Note: the PDK is modified. The flow below ran on ASAP7 with modified .lib files, in which the cells' delays, pin capacitances and power were randomly rescaled. The results are therefore not those of the original ASAP7. The other PDK files (.lef, .gds, wire RC) are unchanged.

**src/rtl/serial_pkg.sv**
```systemverilog
// Shared definitions for the serial pattern transmitter and the sequence
// detector blocks it drives, so both sides agree on the idle line level.
package serial_pkg;

   typedef enum logic [1:0] {
      S_IDLE = 2'd0,
      S_SEND = 2'd1,
      S_GAP  = 2'd2,
      S_DONE = 2'd3
   } state_t;

   // Line level between transmissions; detectors hold their start state on it.
   localparam logic IDLE_LEVEL = 1'b1;

endpackage

```
**src/rtl/load_down_counter.sv**
```systemverilog
// Loadable down-counter with a terminal-count (zero) flag.
// Load wins over enable; the count stops at zero rather than wrapping.
module load_down_counter #(
   parameter int W = 4
) (
   input  logic         clock,
   input  logic         reset,
   input  logic         load,
   input  logic [W-1:0] load_value,
   input  logic         enable,
   output logic         zero
);

   localparam logic [W-1:0] ONE = W'(1);

   logic [W-1:0] count;

   // Count register: load, otherwise decrement toward zero when enabled.
   always_ff @(posedge clock or negedge reset) begin
      if (!reset) begin
         count <= '0;
      end else if (load) begin
         count <= load_value;
      end else if (enable && (count != '0)) begin
         count <= count - ONE;
      end
   end

   assign zero = (count == '0);

endmodule

```
**src/rtl/serial_pattern_tx.sv**
```systemverilog
// Serial pattern transmitter: shifts a captured WIDTH-bit pattern out
// MSB-first, optionally repeating it with idle-level gaps between copies.
//
// state  | meaning
// -------+-----------------------------------------------------------
// S_IDLE | line at idle level, waiting for start
// S_SEND | shifting one pattern bit per cycle onto serial_out
// S_GAP  | idle-level cycles between two copies
// S_DONE | single-cycle done pulse, then back to S_IDLE
module serial_pattern_tx
   import serial_pkg::*;
#(
   parameter int WIDTH = 4,
   parameter int CNT_W = 4
) (
   input  logic             clock,
   input  logic             reset,
   input  logic             start,
   input  logic             abort,
   input  logic [WIDTH-1:0] pattern,
   input  logic [CNT_W-1:0] repeats,
   input  logic [CNT_W-1:0] gap,
   output logic             serial_out,
   output logic             bit_valid,
   output logic             busy,
   output logic             done,
   output logic [CNT_W-1:0] sent_count
);

   localparam int              BIT_W    = (WIDTH > 1) ? $clog2(WIDTH) : 1;
   localparam logic [BIT_W-1:0] BIT_LAST = BIT_W'(WIDTH - 1);
   localparam logic [CNT_W-1:0] CNT_ONE  = CNT_W'(1);
   localparam logic [CNT_W-1:0] CNT_MAX  = '1;

   state_t             state_q, state_d;
   logic [WIDTH-1:0]   shift_q, shift_d;
   logic [WIDTH-1:0]   pat_q, pat_d;
   logic [CNT_W-1:0]   copies_q, copies_d;
   logic [CNT_W-1:0]   gap_q, gap_d;
   logic [CNT_W-1:0]   sent_q, sent_d;
   logic [CNT_W-1:0]   gap_reload;
   logic               bit_load, bit_en, bit_zero;
   logic               gap_load, gap_en, gap_zero;
   logic               serial_d, valid_d, busy_d, done_d;

   // Gap counter runs gap-1 down to 0, giving exactly gap idle cycles.
   assign gap_reload = gap_q - CNT_ONE;

   load_down_counter #(.W(BIT_W)) u_bit_cnt (
      .clock      (clock),
      .reset      (reset),
      .load       (bit_load),
      .load_value (BIT_LAST),
      .enable     (bit_en),
      .zero       (bit_zero)
   );

   load_down_counter #(.W(CNT_W)) u_gap_cnt (
      .clock      (clock),
      .reset      (reset),
      .load       (gap_load),
      .load_value (gap_reload),
      .enable     (gap_en),
      .zero       (gap_zero)
   );

   // Next-state, shadow-register and counter-control decode.
   always_comb begin
      state_d  = state_q;
      shift_d  = shift_q;
      pat_d    = pat_q;
      copies_d = copies_q;
      gap_d    = gap_q;
      sent_d   = sent_q;
      bit_load = 1'b0;
      bit_en   = 1'b0;
      gap_load = 1'b0;
      gap_en   = 1'b0;
      case (state_q)
         S_IDLE: begin
            if (start && !abort) begin
               pat_d    = pattern;
               shift_d  = pattern;
               copies_d = (repeats == '0) ? CNT_ONE : repeats;
               gap_d    = gap;
               sent_d   = '0;
               bit_load = 1'b1;
               state_d  = S_SEND;
            end
         end
         S_SEND: begin
            if (abort) begin
               state_d = S_IDLE;
            end else begin
               bit_en  = 1'b1;
               shift_d = shift_q << 1;
               if (bit_zero) begin
                  if (sent_q != CNT_MAX) begin
                     sent_d = sent_q + CNT_ONE;
                  end
                  if (copies_q > CNT_ONE) begin
                     copies_d = copies_q - CNT_ONE;
                     shift_d  = pat_q;
                     bit_load = 1'b1;
                     if (gap_q != '0) begin
                        gap_load = 1'b1;
                        state_d  = S_GAP;
                     end
                  end else begin
                     state_d = S_DONE;
                  end
               end
            end
         end
         S_GAP: begin
            if (abort) begin
               state_d = S_IDLE;
            end else if (gap_zero) begin
               shift_d  = pat_q;
               bit_load = 1'b1;
               state_d  = S_SEND;
            end else begin
               gap_en = 1'b1;
            end
         end
         S_DONE: begin
            state_d = S_IDLE;
         end
         default: begin
            state_d = S_IDLE;
         end
      endcase
   end

   // Output values for the coming cycle, decoded from the next state so the
   // registered outputs line up with the state they describe.
   always_comb begin
      serial_d = (state_d == S_SEND) ? shift_d[WIDTH-1] : IDLE_LEVEL;
      valid_d  = (state_d == S_SEND);
      busy_d   = (state_d == S_SEND) || (state_d == S_GAP);
      done_d   = (state_d == S_DONE);
   end

   // State, shadow registers and registered outputs.
   always_ff @(posedge clock or negedge reset) begin
      if (!reset) begin
         state_q    <= S_IDLE;
         shift_q    <= '0;
         pat_q      <= '0;
         copies_q   <= '0;
         gap_q      <= '0;
         sent_q     <= '0;
         serial_out <= IDLE_LEVEL;
         bit_valid  <= 1'b0;
         busy       <= 1'b0;
         done       <= 1'b0;
      end else begin
         state_q    <= state_d;
         shift_q    <= shift_d;
         pat_q      <= pat_d;
         copies_q   <= copies_d;
         gap_q      <= gap_d;
         sent_q     <= sent_d;
         serial_out <= serial_d;
         bit_valid  <= valid_d;
         busy       <= busy_d;
         done       <= done_d;
      end
   end

   assign sent_count = sent_q;

endmodule

```
**config.mk**
```make
export PLATFORM = asap7
export DESIGN_NAME = serial_pattern_tx
export DESIGN_NICKNAME = d
export VERILOG_FILES = /design/src/rtl/serial_pkg.sv /design/src/rtl/load_down_counter.sv /design/src/rtl/serial_pattern_tx.sv
export SDC_FILE = /design/constraint.sdc
export NUM_CORES = 1
export LEC_CHECK = 0
export ABC_AREA = 1
export CAP_MARGIN = 20
export CORE_MARGIN = 2
export CORE_UTILIZATION = 60
export CORNER = WC
export DETAILED_ROUTE_END_ITERATION = 7
export DONT_BUFFER_PORTS = 1
export PLACE_DENSITY = 0.83
export SYNTH_ARGS = -nofsm -noshare
export SYNTH_HDL_FRONTEND = slang
export SYNTH_SLANG_ARGS = --single-unit
export WC_NLDM_LIB_FILES = /design/modified/asap7sc7p5t_AO_RVT_SS_nldm_211120.lib /design/modified/asap7sc7p5t_INVBUF_RVT_SS_nldm_220122.lib /design/modified/asap7sc7p5t_OA_RVT_SS_nldm_211120.lib /design/modified/asap7sc7p5t_SIMPLE_RVT_SS_nldm_211120.lib /design/modified/asap7sc7p5t_SEQ_RVT_SS_nldm_220123.lib
```
**constraint.sdc**
```tcl
# times in ps, capacitances in fF
create_clock -name clock -period 600 [get_ports clock]
set_input_delay 120 -clock clock [delete_from_list [all_inputs] [get_ports clock]]
set_output_delay 120 -clock clock [all_outputs]
set_load 3 [all_outputs]
```
**asap7_excerpts/config.mk**
```make
# Excerpt of asap7/config.mk
# The design's config.mk overrides what is set with ?=.
export DONT_USE_CELLS          = *x1p*_ASAP7* *xp*_ASAP7*
export DONT_USE_CELLS          += SDF* ICG*
export MIN_ROUTING_LAYER       ?= M2
export MIN_CLK_ROUTING_LAYER   ?= M4
export MAX_ROUTING_LAYER       ?= M7
```
**asap7_excerpts/tech.lef**
```lef
# Excerpt of asap7/lef/asap7_tech_1x_201209.lef
LAYER M1
  TYPE ROUTING ;
  DIRECTION VERTICAL ;
  PITCH 0.036 ;
  WIDTH 0.018 ;
END M1
LAYER M2
  TYPE ROUTING ;
  DIRECTION HORIZONTAL ;
  WIDTH 0.018 ;
  PITCH 0.045 0.036 ;
END M2
LAYER M3
  TYPE ROUTING ;
  DIRECTION VERTICAL ;
  PITCH 0.036 ;
  WIDTH 0.018 ;
END M3
LAYER M4
  TYPE ROUTING ;
  DIRECTION HORIZONTAL ;
  PITCH 0.048 ;
  WIDTH 0.024 ;
END M4
LAYER M5
  TYPE ROUTING ;
  DIRECTION VERTICAL ;
  PITCH 0.048 ;
  WIDTH 0.024 ;
END M5
LAYER M6
  TYPE ROUTING ;
  DIRECTION HORIZONTAL ;
  PITCH 0.064 ;
  WIDTH 0.032 ;
END M6
LAYER M7
  TYPE ROUTING ;
  DIRECTION VERTICAL ;
  PITCH 0.064 ;
  WIDTH 0.032 ;
  TYPE ROUTING ;
  DIRECTION VERTICAL ;
END M7
# Excerpt of asap7/lef/asap7sc7p5t_28_R_1x_220121a.lef
SITE asap7sc7p5t
  CLASS CORE ;
  SIZE 0.054 BY 0.270 ;
END asap7sc7p5t
```
**asap7_excerpts/setRC.tcl**
```tcl
# Excerpt of asap7/setRC.tcl
# kohm/um and fF/um, for estimates until the routed wires are extracted.
set_layer_rc -layer M2 -resistance 4.62311E-02 -capacitance 1.84542E-01
set_layer_rc -layer M3 -resistance 3.63251E-02 -capacitance 1.53955E-01
set_layer_rc -layer M4 -resistance 2.03083E-02 -capacitance 1.89434E-01
set_layer_rc -layer M5 -resistance 1.93005E-02 -capacitance 1.71593E-01
set_layer_rc -layer M6 -resistance 1.18619E-02 -capacitance 1.76146E-01
set_layer_rc -layer M7 -resistance 1.25311E-02 -capacitance 1.47030E-01
set_wire_rc -signal -resistance 3.23151E-02 -capacitance 1.73323E-01
set_wire_rc -clock -resistance 5.13971E-02 -capacitance 1.44549E-01
```
**asap7_excerpts/modified/cells.lib**
```liberty
/* modified .lib (not the original values) */
/* An excerpt, not the whole library; the values are the modified ones that the flow read. It holds,
   for a selection of cell families, the type with the most total area after synthesis (run 1). It
   also covers part of the worst setup path after synthesis (run 1). Delay tables are given for some
   arcs of that path, cut to the rows and columns near its slews and loads. Of an arc's conditions,
   only those that set its delay on the path are kept. Further tables are examples, with their first
   few index points only. All files have the units and conditions of the first. Everything else is
   left out. */
/* /design/modified/asap7sc7p5t_AO_RVT_SS_nldm_211120.lib (modified) */
library (asap7sc7p5t_AO_RVT_SS_nldm_211120) {
  delay_model : table_lookup;
  capacitive_load_unit (1,ff);
  leakage_power_unit : "1pW";
  time_unit : "1ps";
  voltage_unit : "1V";
  input_threshold_pct_fall : 50;
  input_threshold_pct_rise : 50;
  nom_voltage : 0.63;
  output_threshold_pct_fall : 50;
  output_threshold_pct_rise : 50;
  slew_lower_threshold_pct_fall : 10;
  slew_lower_threshold_pct_rise : 10;
  slew_upper_threshold_pct_fall : 90;
  slew_upper_threshold_pct_rise : 90;
  lu_table_template (delay_template_7x7_x1) {
    variable_1 : input_net_transition;
    variable_2 : total_output_net_capacitance;
  }
  power_lut_template (power_template_7x7_x1) {
    variable_1 : input_transition_time;
    variable_2 : total_output_net_capacitance;
  }
  cell (AO21x1_ASAP7_75t_R) {
    area : 0.08748;
    leakage_power () {
      value : 1196.68;
    }
    pin (Y) {
      direction : output;
      function : "(A1 * A2) + (B)";
      max_capacitance : 46.08;
      timing () {
        related_pin : "A1";
        timing_sense : positive_unate;
        timing_type : combinational;
        cell_fall (delay_template_7x7_x1) {
          index_1 ("40, 80");
          index_2 ("0.72, 1.44, 2.88");
          values ( \
            "45.9297, 51.2701, 60.4116", \
            "56.1266, 61.7085, 71.0849" \
          );
        }
      }
      internal_power () {
        related_pin : "B";
        when : "(!A1 * !A2)";
        rise_power (power_template_7x7_x1) {
          index_1 ("5, 10, 20");
          index_2 ("0.72, 1.44, 2.88");
          values ( \
            "0.0966039, 0.0997729, 0.102195", \
            "0.0938056, 0.0970972, 0.099748", \
            "0.0886606, 0.0915731, 0.094871" \
          );
        }
      }
    }
    pin (A1) {
      direction : input;
      capacitance : 0.591682;
    }
    pin (A2) {
      direction : input;
      capacitance : 0.60749;
    }
    pin (B) {
      direction : input;
      capacitance : 0.608512;
    }
  }
}
/* /design/modified/asap7sc7p5t_INVBUF_RVT_SS_nldm_220122.lib (modified) */
library (asap7sc7p5t_INVBUF_RVT_SS_nldm_211120) {
  lu_table_template (delay_template_7x7_x1) {
    variable_1 : input_net_transition;
    variable_2 : total_output_net_capacitance;
  }
  cell (BUFx6f_ASAP7_75t_R) {
    area : 0.1458;
    leakage_power () {
      value : 5431.4;
    }
    pin (Y) {
      direction : output;
      function : "A";
      max_capacitance : 184.32;
      timing () {
        related_pin : "A";
        timing_sense : positive_unate;
        timing_type : combinational;
        cell_rise (delay_template_7x7_x1) {
          index_1 ("5, 10");
          index_2 ("2.88, 5.76");
          values ( \
            "27.1042, 32.1041", \
            "29.6147, 34.6998" \
          );
        }
      }
    }
    pin (A) {
      direction : input;
      capacitance : 1.0297;
    }
  }
  cell (INVx1_ASAP7_75t_R) {
    area : 0.04374;
    leakage_power () {
      value : 834.446;
    }
    pin (Y) {
      direction : output;
      function : "!A";
      max_capacitance : 46.08;
    }
    pin (A) {
      direction : input;
      capacitance : 0.538252;
    }
  }
  cell (INVx3_ASAP7_75t_R) {
    area : 0.0729;
    pin (Y) {
      direction : output;
      function : "!A";
      max_capacitance : 92.16;
      timing () {
        related_pin : "A";
        timing_sense : negative_unate;
        timing_type : combinational;
        cell_rise (delay_template_7x7_x1) {
          index_1 ("40, 80");
          index_2 ("2.88, 5.76, 11.52");
          values ( \
            "27.0841, 36.9827, 52.511", \
            "35.8727, 49.8536, 70.0975" \
          );
        }
      }
    }
    pin (A) {
      direction : input;
      capacitance : 1.52722;
    }
  }
}
/* /design/modified/asap7sc7p5t_OA_RVT_SS_nldm_211120.lib (modified) */
library (asap7sc7p5t_OA_RVT_SS_nldm_211120) {
  lu_table_template (delay_template_7x7_x1) {
    variable_1 : input_net_transition;
    variable_2 : total_output_net_capacitance;
  }
  power_lut_template (power_template_7x7_x1) {
    variable_1 : input_transition_time;
    variable_2 : total_output_net_capacitance;
  }
  cell (OAI21x1_ASAP7_75t_R) {
    area : 0.11664;
    leakage_power () {
      value : 2004.67;
    }
    pin (Y) {
      direction : output;
      function : "(!A1 * !A2) + (!B)";
      max_capacitance : 46.08;
      timing () {
        related_pin : "A2";
        timing_sense : negative_unate;
        timing_type : combinational;
        cell_rise (delay_template_7x7_x1) {
          index_1 ("20, 40, 80, 160");
          index_2 ("0.72, 1.44");
          values ( \
            "18.3456, 22.8514", \
            "22.3255, 27.421", \
            "27.6681, 34.0949", \
            "34.9166, 42.9172" \
          );
        }
      }
      timing () {
        related_pin : "B";
        timing_sense : negative_unate;
        timing_type : combinational;
        when : "(!A1 * A2)";
        cell_fall (delay_template_7x7_x1) {
          index_1 ("20, 40, 80");
          index_2 ("1.44, 2.88, 5.76, 11.52");
          values ( \
            "19.033, 25.2217, 37.5148, 61.9814", \
            "24.8289, 31.9305, 44.3081, 68.5538", \
            "32.9265, 42.401, 57.5344, 82.2619" \
          );
        }
      }
      internal_power () {
        related_pin : "B";
        when : "(!A1 * A2)";
        rise_power (power_template_7x7_x1) {
          index_1 ("5, 10");
          index_2 ("0.72, 1.44");
          values ( \
            "0.239488, 0.242484", \
            "0.235231, 0.238221" \
          );
        }
      }
    }
    pin (A1) {
      direction : input;
      capacitance : 0.945981;
    }
    pin (A2) {
      direction : input;
      capacitance : 0.804418;
    }
    pin (B) {
      direction : input;
      capacitance : 1.07416;
    }
  }
}
/* /design/modified/asap7sc7p5t_SIMPLE_RVT_SS_nldm_211120.lib (modified) */
library (asap7sc7p5t_SIMPLE_RVT_SS_nldm_211120) {
  lu_table_template (delay_template_7x7_x1) {
    variable_1 : input_net_transition;
    variable_2 : total_output_net_capacitance;
  }
  cell (AND2x2_ASAP7_75t_R) {
    area : 0.08748;
    leakage_power () {
      value : 2122.95;
    }
    pin (Y) {
      direction : output;
      function : "(A * B)";
      max_capacitance : 92.16;
      timing () {
        related_pin : "A";
        timing_sense : positive_unate;
        timing_type : combinational;
        cell_rise (delay_template_7x7_x1) {
          index_1 ("5, 10, 20");
          index_2 ("1.44, 2.88");
          values ( \
            "29.1815, 35.0328", \
            "30.6521, 36.5004", \
            "33.3536, 39.1837" \
          );
        }
      }
    }
    pin (A) {
      direction : input;
      capacitance : 0.496721;
    }
    pin (B) {
      direction : input;
      capacitance : 0.544331;
    }
  }
  cell (NAND2x1_ASAP7_75t_R) {
    area : 0.08748;
    leakage_power () {
      value : 907.711;
    }
    pin (Y) {
      direction : output;
      function : "(!A) + (!B)";
      max_capacitance : 46.08;
      timing () {
        related_pin : "A";
        timing_sense : negative_unate;
        timing_type : combinational;
        cell_rise (delay_template_7x7_x1) {
          index_1 ("40, 80, 160");
          index_2 ("0.72, 1.44");
          values ( \
            "39.2186, 47.1872", \
            "52.9528, 63.8289", \
            "71.9354, 86.857" \
          );
        }
      }
      timing () {
        related_pin : "B";
        timing_sense : negative_unate;
        timing_type : combinational;
        cell_fall (delay_template_7x7_x1) {
          index_1 ("20, 40, 80, 160");
          index_2 ("1.44, 2.88, 5.76");
          values ( \
            "25.1157, 34.3254, 52.6739", \
            "32.8576, 44.3581, 63.121", \
            "42.7299, 58.6326, 82.1503", \
            "55.1461, 76.9866, 109.677" \
          );
        }
      }
    }
    pin (A) {
      direction : input;
      capacitance : 0.813911;
    }
    pin (B) {
      direction : input;
      capacitance : 0.813511;
    }
  }
  cell (NOR2x1_ASAP7_75t_R) {
    area : 0.08748;
    leakage_power () {
      value : 1420.16;
    }
    pin (Y) {
      direction : output;
      function : "(!A * !B)";
      max_capacitance : 46.08;
      timing () {
        related_pin : "A";
        timing_sense : negative_unate;
        timing_type : combinational;
        cell_rise (delay_template_7x7_x1) {
          index_1 ("5, 10, 20");
          index_2 ("0.72, 1.44");
          values ( \
            "23.1482, 30.8674", \
            "25.8575, 33.6339", \
            "30.5477, 38.3822" \
          );
        }
      }
    }
    pin (A) {
      direction : input;
      capacitance : 1.10944;
    }
    pin (B) {
      direction : input;
      capacitance : 1.12767;
    }
  }
  cell (OR3x1_ASAP7_75t_R) {
    area : 0.08748;
    leakage_power () {
      value : 1321.91;
    }
    pin (Y) {
      direction : output;
      function : "(A) + (B) + (C)";
      max_capacitance : 46.08;
      timing () {
        related_pin : "A";
        timing_sense : positive_unate;
        timing_type : combinational;
        cell_rise (delay_template_7x7_x1) {
          index_1 ("5, 10, 20");
          index_2 ("0.72, 1.44");
          values ( \
            "26.1811, 32.8137", \
            "28.5546, 35.2198", \
            "33.2879, 39.9178" \
          );
        }
      }
    }
    pin (A) {
      direction : input;
      capacitance : 0.664507;
    }
    pin (B) {
      direction : input;
      capacitance : 0.618193;
    }
    pin (C) {
      direction : input;
      capacitance : 0.618823;
    }
  }
  cell (TIEHIx1_ASAP7_75t_R) {
    area : 0.04374;
    leakage_power () {
      value : 1.46708;
    }
    pin (H) {
      direction : output;
      function : "1";
    }
  }
  cell (XNOR2x1_ASAP7_75t_R) {
    area : 0.17496;
    leakage_power () {
      value : 3955.12;
    }
    pin (Y) {
      direction : output;
      function : "(A * B) + (!A * !B)";
      max_capacitance : 46.08;
      timing () {
        related_pin : "A";
        timing_sense : positive_unate;
        timing_type : combinational;
        when : "B";
        cell_rise (delay_template_7x7_x1) {
          index_1 ("5, 10");
          index_2 ("0.72, 1.44, 2.88");
          values ( \
            "40.5806, 45.4702, 53.4847", \
            "42.6434, 47.4195, 55.7275" \
          );
        }
      }
    }
    pin (A) {
      direction : input;
      capacitance : 1.10055;
    }
    pin (B) {
      direction : input;
      capacitance : 1.10752;
    }
  }
}
/* /design/modified/asap7sc7p5t_SEQ_RVT_SS_nldm_220123.lib (modified) */
library (asap7sc7p5t_SEQ_RVT_SS_nldm_220123) {
  lu_table_template (delay_template_7x7) {
    variable_1 : input_net_transition;
    variable_2 : total_output_net_capacitance;
  }
  power_lut_template (passive_power_template_7x1) {
    variable_1 : input_transition_time;
  }
  cell (DFFASRHQNx1_ASAP7_75t_R) {
    area : 0.37908;
    leakage_power () {
      value : 4965.44;
    }
    pin (QN) {
      direction : output;
      function : "IQN";
      max_capacitance : 46.08;
      timing () {
        related_pin : "CLK";
        timing_sense : non_unate;
        timing_type : rising_edge;
        cell_fall (delay_template_7x7) {
          index_1 ("5, 10");
          index_2 ("1.44, 2.88");
          values ( \
            "148.002, 171.425", \
            "151.06, 174.487" \
          );
        }
      }
    }
    pin (CLK) {
      direction : input;
      capacitance : 0.468701;
      internal_power () {
        when : "(!D * !RESETN * !SETN * !QN)";
        rise_power (passive_power_template_7x1) {
          index_1 ("5, 10, 20");
          values ( \
            "0.32477, 0.322365, 0.318555" \
          );
        }
      }
    }
    pin (D) {
      direction : input;
      capacitance : 0.570036;
    }
    pin (RESETN) {
      direction : input;
      capacitance : 0.760347;
    }
    pin (SETN) {
      direction : input;
      capacitance : 1.10852;
    }
    ff (IQN,IQNN) {
      clear : "!SETN";
      clocked_on : "CLK";
      next_state : "!D";
      preset : "!RESETN";
    }
  }
}
```
Results with the modified .lib:
Cells and area after synthesis (run 1), for the excerpt's cell types
Cells by type
  DFFASRHQNx1: number 32, total area 12.131 µm²
  OAI21x1: number 20, total area 2.333 µm²
  AO21x1: number 26, total area 2.274 µm²
  AND2x2: number 20, total area 1.750 µm²
  INVx1: number 40, total area 1.750 µm²
  NAND2x1: number 13, total area 1.137 µm²
  OR3x1: number 4, total area 0.350 µm²
  BUFx6f: number 2, total area 0.292 µm²
  INVx3: number 3, total area 0.219 µm²
  NOR2x1: number 2, total area 0.175 µm²
  XNOR2x1: number 1, total area 0.175 µm²
  TIEHIx1: number 1, total area 0.044 µm²
  other types (17): number 46, total area 4.797 µm²
  all cells: number 210, total area 27.425 µm²

Cell delays on the worst setup path before layout (run 1)
No wires, ideal clock.
Launch
  path kind: flip-flop to flip-flop
  launch clock arrival: 0.0 ps
Arcs
  DFFASRHQNx1: arc CLK -> QN, edges rise -> fall, input transition 0.0 ps, fanout 4, output load 2.62 fF, cell delay 164.2 ps
  NAND2x1: arc A -> Y, edges fall -> rise, input transition 94.7 ps, fanout 1, output load 0.80 fF, cell delay 57.8 ps
  OAI21x1: arc A2 -> Y, edges rise -> fall, input transition 61.7 ps, fanout 3, output load 3.03 fF, cell delay 34.0 ps
  INVx3: arc A -> Y, edges fall -> rise, input transition 41.4 ps, fanout 7, output load 5.63 fF, cell delay 37.0 ps
  NAND2x1: arc B -> Y, edges rise -> fall, input transition 44.8 ps, fanout 3, output load 2.41 fF, cell delay 42.1 ps
  OAI21x1: arc A2 -> Y, edges fall -> rise, input transition 49.1 ps, fanout 1, output load 1.07 fF, cell delay 26.2 ps
  OAI21x1: arc B -> Y, edges rise -> fall, input transition 35.1 ps, fanout 5, output load 3.98 fF, cell delay 35.0 ps
  AO21x1: arc A1 -> Y, edges fall -> fall, input transition 54.0 ps, fanout 1, output load 0.54 fF, cell delay 48.1 ps
  INVx1: arc A -> Y, edges fall -> rise, input transition 16.8 ps, fanout 1, output load 0.80 fF, cell delay 18.0 ps
  OAI21x1: arc A2 -> Y, edges rise -> fall, input transition 21.2 ps, fanout 1, output load 1.07 fF, cell delay 16.3 ps
  OAI21x1: arc B -> Y, edges fall -> rise, input transition 24.5 ps, fanout 1, output load 0.57 fF, cell delay 13.0 ps
End of the path
  arrival: 491.7 ps
  data required time: 532.2 ps
  path slack: 40.5 ps

Results with the modified .lib:
==> results_dict.tcl, run 1 <==
set metrics [dict create \
    status "complete, no violations" \
    rows 24 \
    hold_ws_ps 15.9 \
    crit_fanout 7 \
    numCtsBuffers 5 \
    skew_ps 10.0 \
    slowest_stage "DFFASRHQNx1" \
    grt_pass1_wl_um 739 \
    clk_path_buf_depth 2 \
    io-pin-count 24 \
    ir_worst_vdd_v 0.00117 \
    start_util_pct 63.2 \
    cap_violations 0 \
    p_per_area_mw_per_mm2 5780 \
    num_antenna_cells 0 \
    first_iter_violations 41 \
    vias 1843 \
    synth_top_area_share_pct 44.2 \
    yosysMostFrequentCell "INVx1" \
    yosysTopAreaCell "DFFASRHQNx1" \
    synthToLayoutAreaGrowth_pct 15.3 \
    port_buffers 0 \
    cp_slowest_stage_delay_ps 183 \
    syn_inst 210 \
    wl_m2_um 174 \
    synth_cell_types 29 \
    die_area_um2 116 \
    yosysWarnings 1 \
    synth_area_leaders "DFFASRHQNx1 (44%), OAI21x1 (8.5%), AO21x1 (8.3%), AND2x2 (6.4%), INVx1 (6.4%)" \
    ys_ff_latch 32 \
    dp_cells 293 \
    hold_path_class "in -> async" \
    fin_cells 306 \
    clock_latency_ps 102 \
    viasPerCell 6.02 \
    ant_nets 0 \
    cp_data_arrival_time_ps 638 \
    fmax_ghz 1.74 \
    nFillCells 241 \
    fin_util_pct 72.9 \
    clkTransAtPathRegs_ps 61 \
    final_layout_size_suffix_gt1_share_pct 25.6 \
    drc 0 \
    synthArstFlopShare_pct 100 \
    die_h_um 10.8 \
    dr_wl_m3_um 220 \
    netlist_area_um2 27.4 \
    drt_first_pass_iters 3 \
    hpwlAfterDp_um 371 \
    crit_family "simple AND/OR/NAND/NOR gates" \
    p_total_mw 0.183 \
    top_layer_used "M5" \
    tightest_slew_ps 116 \
    crit_required_ps 662 \
    min_period_over_period_pct 95.9 \
    finalCriticalPeriod_ps 575 \
    endpoint_kind "flip-flop" \
    cts_tree "done" \
    relSlewSlack_pct 63.7 \
    die_w_um 10.8 \
    num-nets-final 273 \
    total_leakage_power_nw 320 \
    crit_path_cell_trace "AND2x2, OAI21x1, INVx3, NAND3x1, AND2x2, INVx3, NOR2x1, AO21x2" \
    cts_sinks 32 \
    cts_root_buf "BUFx2" \
    wl_per_cell_um 1.53 \
    synthFlopType "DFFASRHQNx1" \
    seq_area_frac_synth_pct 44.2 \
    htreeDepth 2 \
    core_area_um2 43.4 \
    hold_viol 0 \
    synth_commonest_cells "INVx1 (40), DFFASRHQNx1 (32), AO21x1 (26)" \
    finalMaxSlewViolations 0 \
    grt_usage_pct 5.04 \
    syn_avg_cell_area_um2 0.131 \
    first_global_vias 1618 \
    start_kind "flip-flop" \
    critPathBufInv 2 \
    post-route-cell-area_um2 31.6 \
    fin_ws_ps 24.7 \
    grt_start_max_net_pins 33 \
    wl_um 469 \
    place_area_um2 30.4 \
    rsz0062_at_grt "false" \
    setup-violations-final 0 \
    place_ws_ps 20.5 \
    path_class "reg -> reg" \
    dr_wl_m4_um 55 \
    tns_ps 0 \
    routabilityCongestion 0.540 \
    grt_overflow 0 \
]
[power by group]
| group | internal, mW | switching, mW | leakage [nW] | total (mW) |
|---|---|---|---|---|
| combinational | 0.0265 | 0.0292 | 217 | 0.0559 |
| sequential | 0.0824 | 0.00770 | 93.6 | 0.0902 |
| clock | 0.0209 | 0.0159 | 9.50 | 0.0368 |
| total | 0.130 | 0.0528 | 320 | 0.183 |
[path summary, 6_finish.rpt]
check | startpoint | end | slack, ps | cells past startpoint
max | u_bit_cnt.count[1] | u_gap_cnt.count[1] | 25 | 8
min | reset | pat_q[3] | 16 | 2
max reg2reg | u_bit_cnt.count[1] | u_gap_cnt.count[1] | 25 | 8
min reg2reg | pat_q[2] | pat_q[2] | 130 | 1
max in group asynchronous | reset | serial_out | 484 | 2
min in group clock | repeats[0] | copies_q[0] | 18 | 3
[metal layers]
metal	global-route usage (%)	vias up
M1	-	732
M2	10.7	994
M3	9.78	97
M4	2.74	20
M5	1.39	0
M6	0	0
M7	0	-
[state kept, by name (all words and copies together), names as in the netlist]
signal,cells
copies_q,4
gap_q,4
pat_q,4
sent_count,4
shift_q,4
u_gap_cnt.count,4
state_q,2
u_bit_cnt.count,2
bit_valid,1
busy,1
done,1
serial_out,1
[worst register-to-register path, stage delays in order, from the launching register on]
cell         delay [ps]
DFFASRHQNx1         183
AND2x2               62
OAI21x1              24
INVx3                40
NAND3x1              65
AND2x2               59
INVx3                31
NOR2x1               33
AO21x2               40
[area by class of cell]
| type | instances | area [um2] | area share (%) |
|---|---|---|---|
| Tie cell | 32 | 1.40 | 4.43 |
| Sequential cell | 32 | 12.1 | 38.4 |
| Clock buffer | 8 | 0.685 | 2.17 |
| Timing Repair Buffer | 12 | 1.09 | 3.46 |
| Inverter | 48 | 2.27 | 7.19 |
| Tap cell | 48 | 1.40 | 4.43 |
| Multi-Input combinational cell | 126 | 12.6 | 40.0 |
[cell usage in the layout (no fill, tap or decap)]
cell type    instances
OR2x2                1
NAND3x1              2
OA211x2              1
AO21x2               2
NAND2x2              3
AND4x1               3
OA22x2               1
BUFx4f               1
AOI21x1              1
AO32x1               2
NAND2x1             13
BUFx3               10
BUFx2                6
INVx3                3
AND2x4               2
NOR2x1               2
INVx2                6
INVx1               39
BUFx6f               1
DFFASRHQNx1         32
AO21x1              26
AND2x2              20
AND3x1              13
OR3x1                4
AND3x2               1
TIEHIx1             32
XNOR2x1              1
OAI21x1             20
NOR2x2               1
AOI22x1              1
OAI22x1              1
OA21x2               5
BUFx4                2
[kinds of logic after synthesis]
family,share of synthesized area [%]
DFF,44.2
other,0.159
and+or+nand+nor,22.7
buffers and inverters,9.57
xor gates and xnor gates,0.638
AOI/OAI and AO/OA,22.7
[what timing repair did]
action / in CTS / in global routing
hold endpoints to repair: 32 / 0
endpoints found under the setup margin: 0 / 5
setup buffers: 0 / 3
hold buffers: 2 / 0
Power figures use the tool's default switching activity.
==> run 2, diff against run 1 <==
==> constraint.sdc (replaced) <==
# times in ps, capacitances in fF
create_clock -name clock -period 644 [get_ports clock]
set_input_delay 128.8 -clock clock [delete_from_list [all_inputs] [get_ports clock]]
set_output_delay 128.8 -clock clock [all_outputs]
set_load 3 [all_outputs]
Results with the modified .lib:
==> results_dict.tcl, run 2 (same netlist as run 1, synthesis figures left out) <==
set metrics [dict create \
    p_per_area_mw_per_mm2 5520 \
    grt_usage_pct 5.01 \
    crit_path_cell_trace "INVx2, AND3x1, AO21x2, INVx2, AO21x1, AO21x1, NAND2x2" \
    grt_overflow 0 \
    pwr-share-seq_pct 48.7 \
    grt_pass1_wl_um 730 \
    hold_path_class "in -> async" \
    ir_worst_vdd_v 0.00131 \
    place_ws_ps 47.3 \
    cts_root_buf "BUFx2" \
    r2r_cells 7 \
    die_area_um2 116 \
    tns_ps 0 \
    first_iter_violations 58 \
    start_util_pct 63.2 \
    regArea_um2 12.1 \
    fin_util_pct 72.1 \
    switchingPower_mw 0.0500 \
    crit_required_ps 706 \
    num_antenna_cells 0 \
    mostFrequentLayoutCell "INVx1" \
    startpoint "state_q[0]" \
    viasPerCell 5.93 \
    vias 1785 \
    total_leakage_power_nw 310 \
    finalMaxSlewViolations 0 \
    status "complete, no violations" \
    cts_tree "done" \
    htreeDepth 2 \
    relSlewSlack_pct 61.6 \
    clock_latency_ps 106 \
    grt_start_max_net_pins 33 \
    nFillCells 227 \
    first_global_vias 1634 \
    clkPwrFrac_pct 23.0 \
    ant_nets 0 \
    skew_ps 10.1 \
    wl_um 439 \
    cp_slowest_stage_delay_ps 197 \
    crit_end "copies_q[2]" \
    synthToLayoutAreaGrowth_pct 14.0 \
    numCtsBuffers 5 \
    start_kind "flip-flop" \
    rsz0062_at_grt "false" \
    wl_per_cell_um 1.46 \
    reg2reg_from "state_q[0]" \
    combPwrFrac_pct 28.4 \
    fin_ws_ps 27.4 \
    finalCriticalPeriod_ps 617 \
    cp_data_arrival_time_ps 678 \
    tightest_slew_ps 123 \
    critPathBufInv 2 \
    crit_family "flip-flops" \
    p_int_mw 0.122 \
    setup-violations-final 0 \
    slowest_stage "DFFASRHQNx1" \
    core_area_um2 43.4 \
    drc 0 \
    path_class "reg -> reg" \
    r2r_setup_slack_ps 27 \
    num-nets-final 268 \
    rr_endpoint "copies_q[2]" \
    io-pin-count 24 \
    layout_common_cells "INVx1 (40), DFFASRHQNx1 (32), TIEHIx1 (32), AO21x1 (26)" \
    port_buffers 0 \
    min_period_over_period_pct 95.7 \
    hpwlAfterDp_um 354 \
    clk_path_buf_depth 2 \
    power.share.switching_pct 28.9 \
    rows 24 \
    clkTransAtPathRegs_ps 67 \
    cap_violations 0 \
    crit_fanout 9 \
    drt_first_pass_iters 2 \
    fmax_ghz 1.62 \
    multi_input_area_um2 12.6 \
    final_layout_size_suffix_gt1_share_pct 23.3 \
    die_w_um 10.8 \
    cts_sinks 32 \
    hold_viol 0 \
    routabilityCongestion 0.532 \
    cp.depth 7 \
    endpoint_kind "flip-flop" \
    die_h_um 10.8 \
]
==> run 2: worst min-delay path by stage <==
stage,startpoint,cells past startpoint,end,slack [ps]
6_report,reset,2,u_bit_cnt.count[1],15
5_1_grt,reset,2,u_bit_cnt.count[0],8
4_1_cts,reset,2,state_q[0],17
3_5_place_dp,reset,0,serial_out,66
3_3_place_gp,reset,0,serial_out,66
2_1_floorplan,reset,0,serial_out,58
==> run 2: stage by stage <==
stage               power [mW]  std cells  cell area, um2  hold WS, ps
global placement         0.133        291            30.3         66.1
detailed placement       0.134        291            30.3         65.7
CTS                      0.173        301            31.3         17.5
finish                   0.173        301            31.3         14.7
floorplan                0.127        241            28.8         58.1
global route             0.178        301            31.3         8.21
==> run 2: power by group through the flow <==
| stage | combinational, mW | sequential [mW] | clock [mW] |
|---|---|---|---|
| global placement | 0.0475 | 0.0859 | 0 |
| finish | 0.0490 | 0.0841 | 0.0397 |
| global route | 0.0520 | 0.0848 | 0.0414 |
| CTS | 0.0492 | 0.0841 | 0.0400 |
| detailed placement | 0.0478 | 0.0860 | 0 |
| floorplan | 0.0417 | 0.0853 | 0 |
==> run 2: worst register-to-register path, stage by stage, from the launching register on <==
cell and delay, ps:
DFFASRHQNx1 197, INVx2 42, AND3x1 93, AO21x2 72
INVx2 31, AO21x1 55, AO21x1 53, NAND2x2 30
==> run 2: final cells by class <==
cell class	instances	area share, %
clock buffers	7	2.33
tie cells	32	4.48
repair buffers	7	2.10
clock inverters	1	0.233
inverters	48	7.23
flip-flops and latches	32	38.8
multi-input cells	126	40.4
well taps	48	4.48
==> run 2: metal layers <==
| layer | vias to the layer above | wire (um) | GRT usage, % | share of wire [%] |
|---|---|---|---|---|
| M4 | 18 | 53 | 2.78 | 12 |
| M3 | 101 | 196 | 8.99 | 45 |
| M5 | 0 | 25 | 2.12 | 5.7 |
| M1 | 721 | - | - | - |
| M2 | 945 | 164 | 10.8 | 37 |
| M7 | - | 0 | 0 | 0 |
| M6 | 0 | 0 | 0 | 0 |
==> run 2: timing repair <==
action                                 4_1_cts  5_1_grt
hold buffers                                 2        0
setup buffers                                0        0
endpoints found under the hold margin       32        0
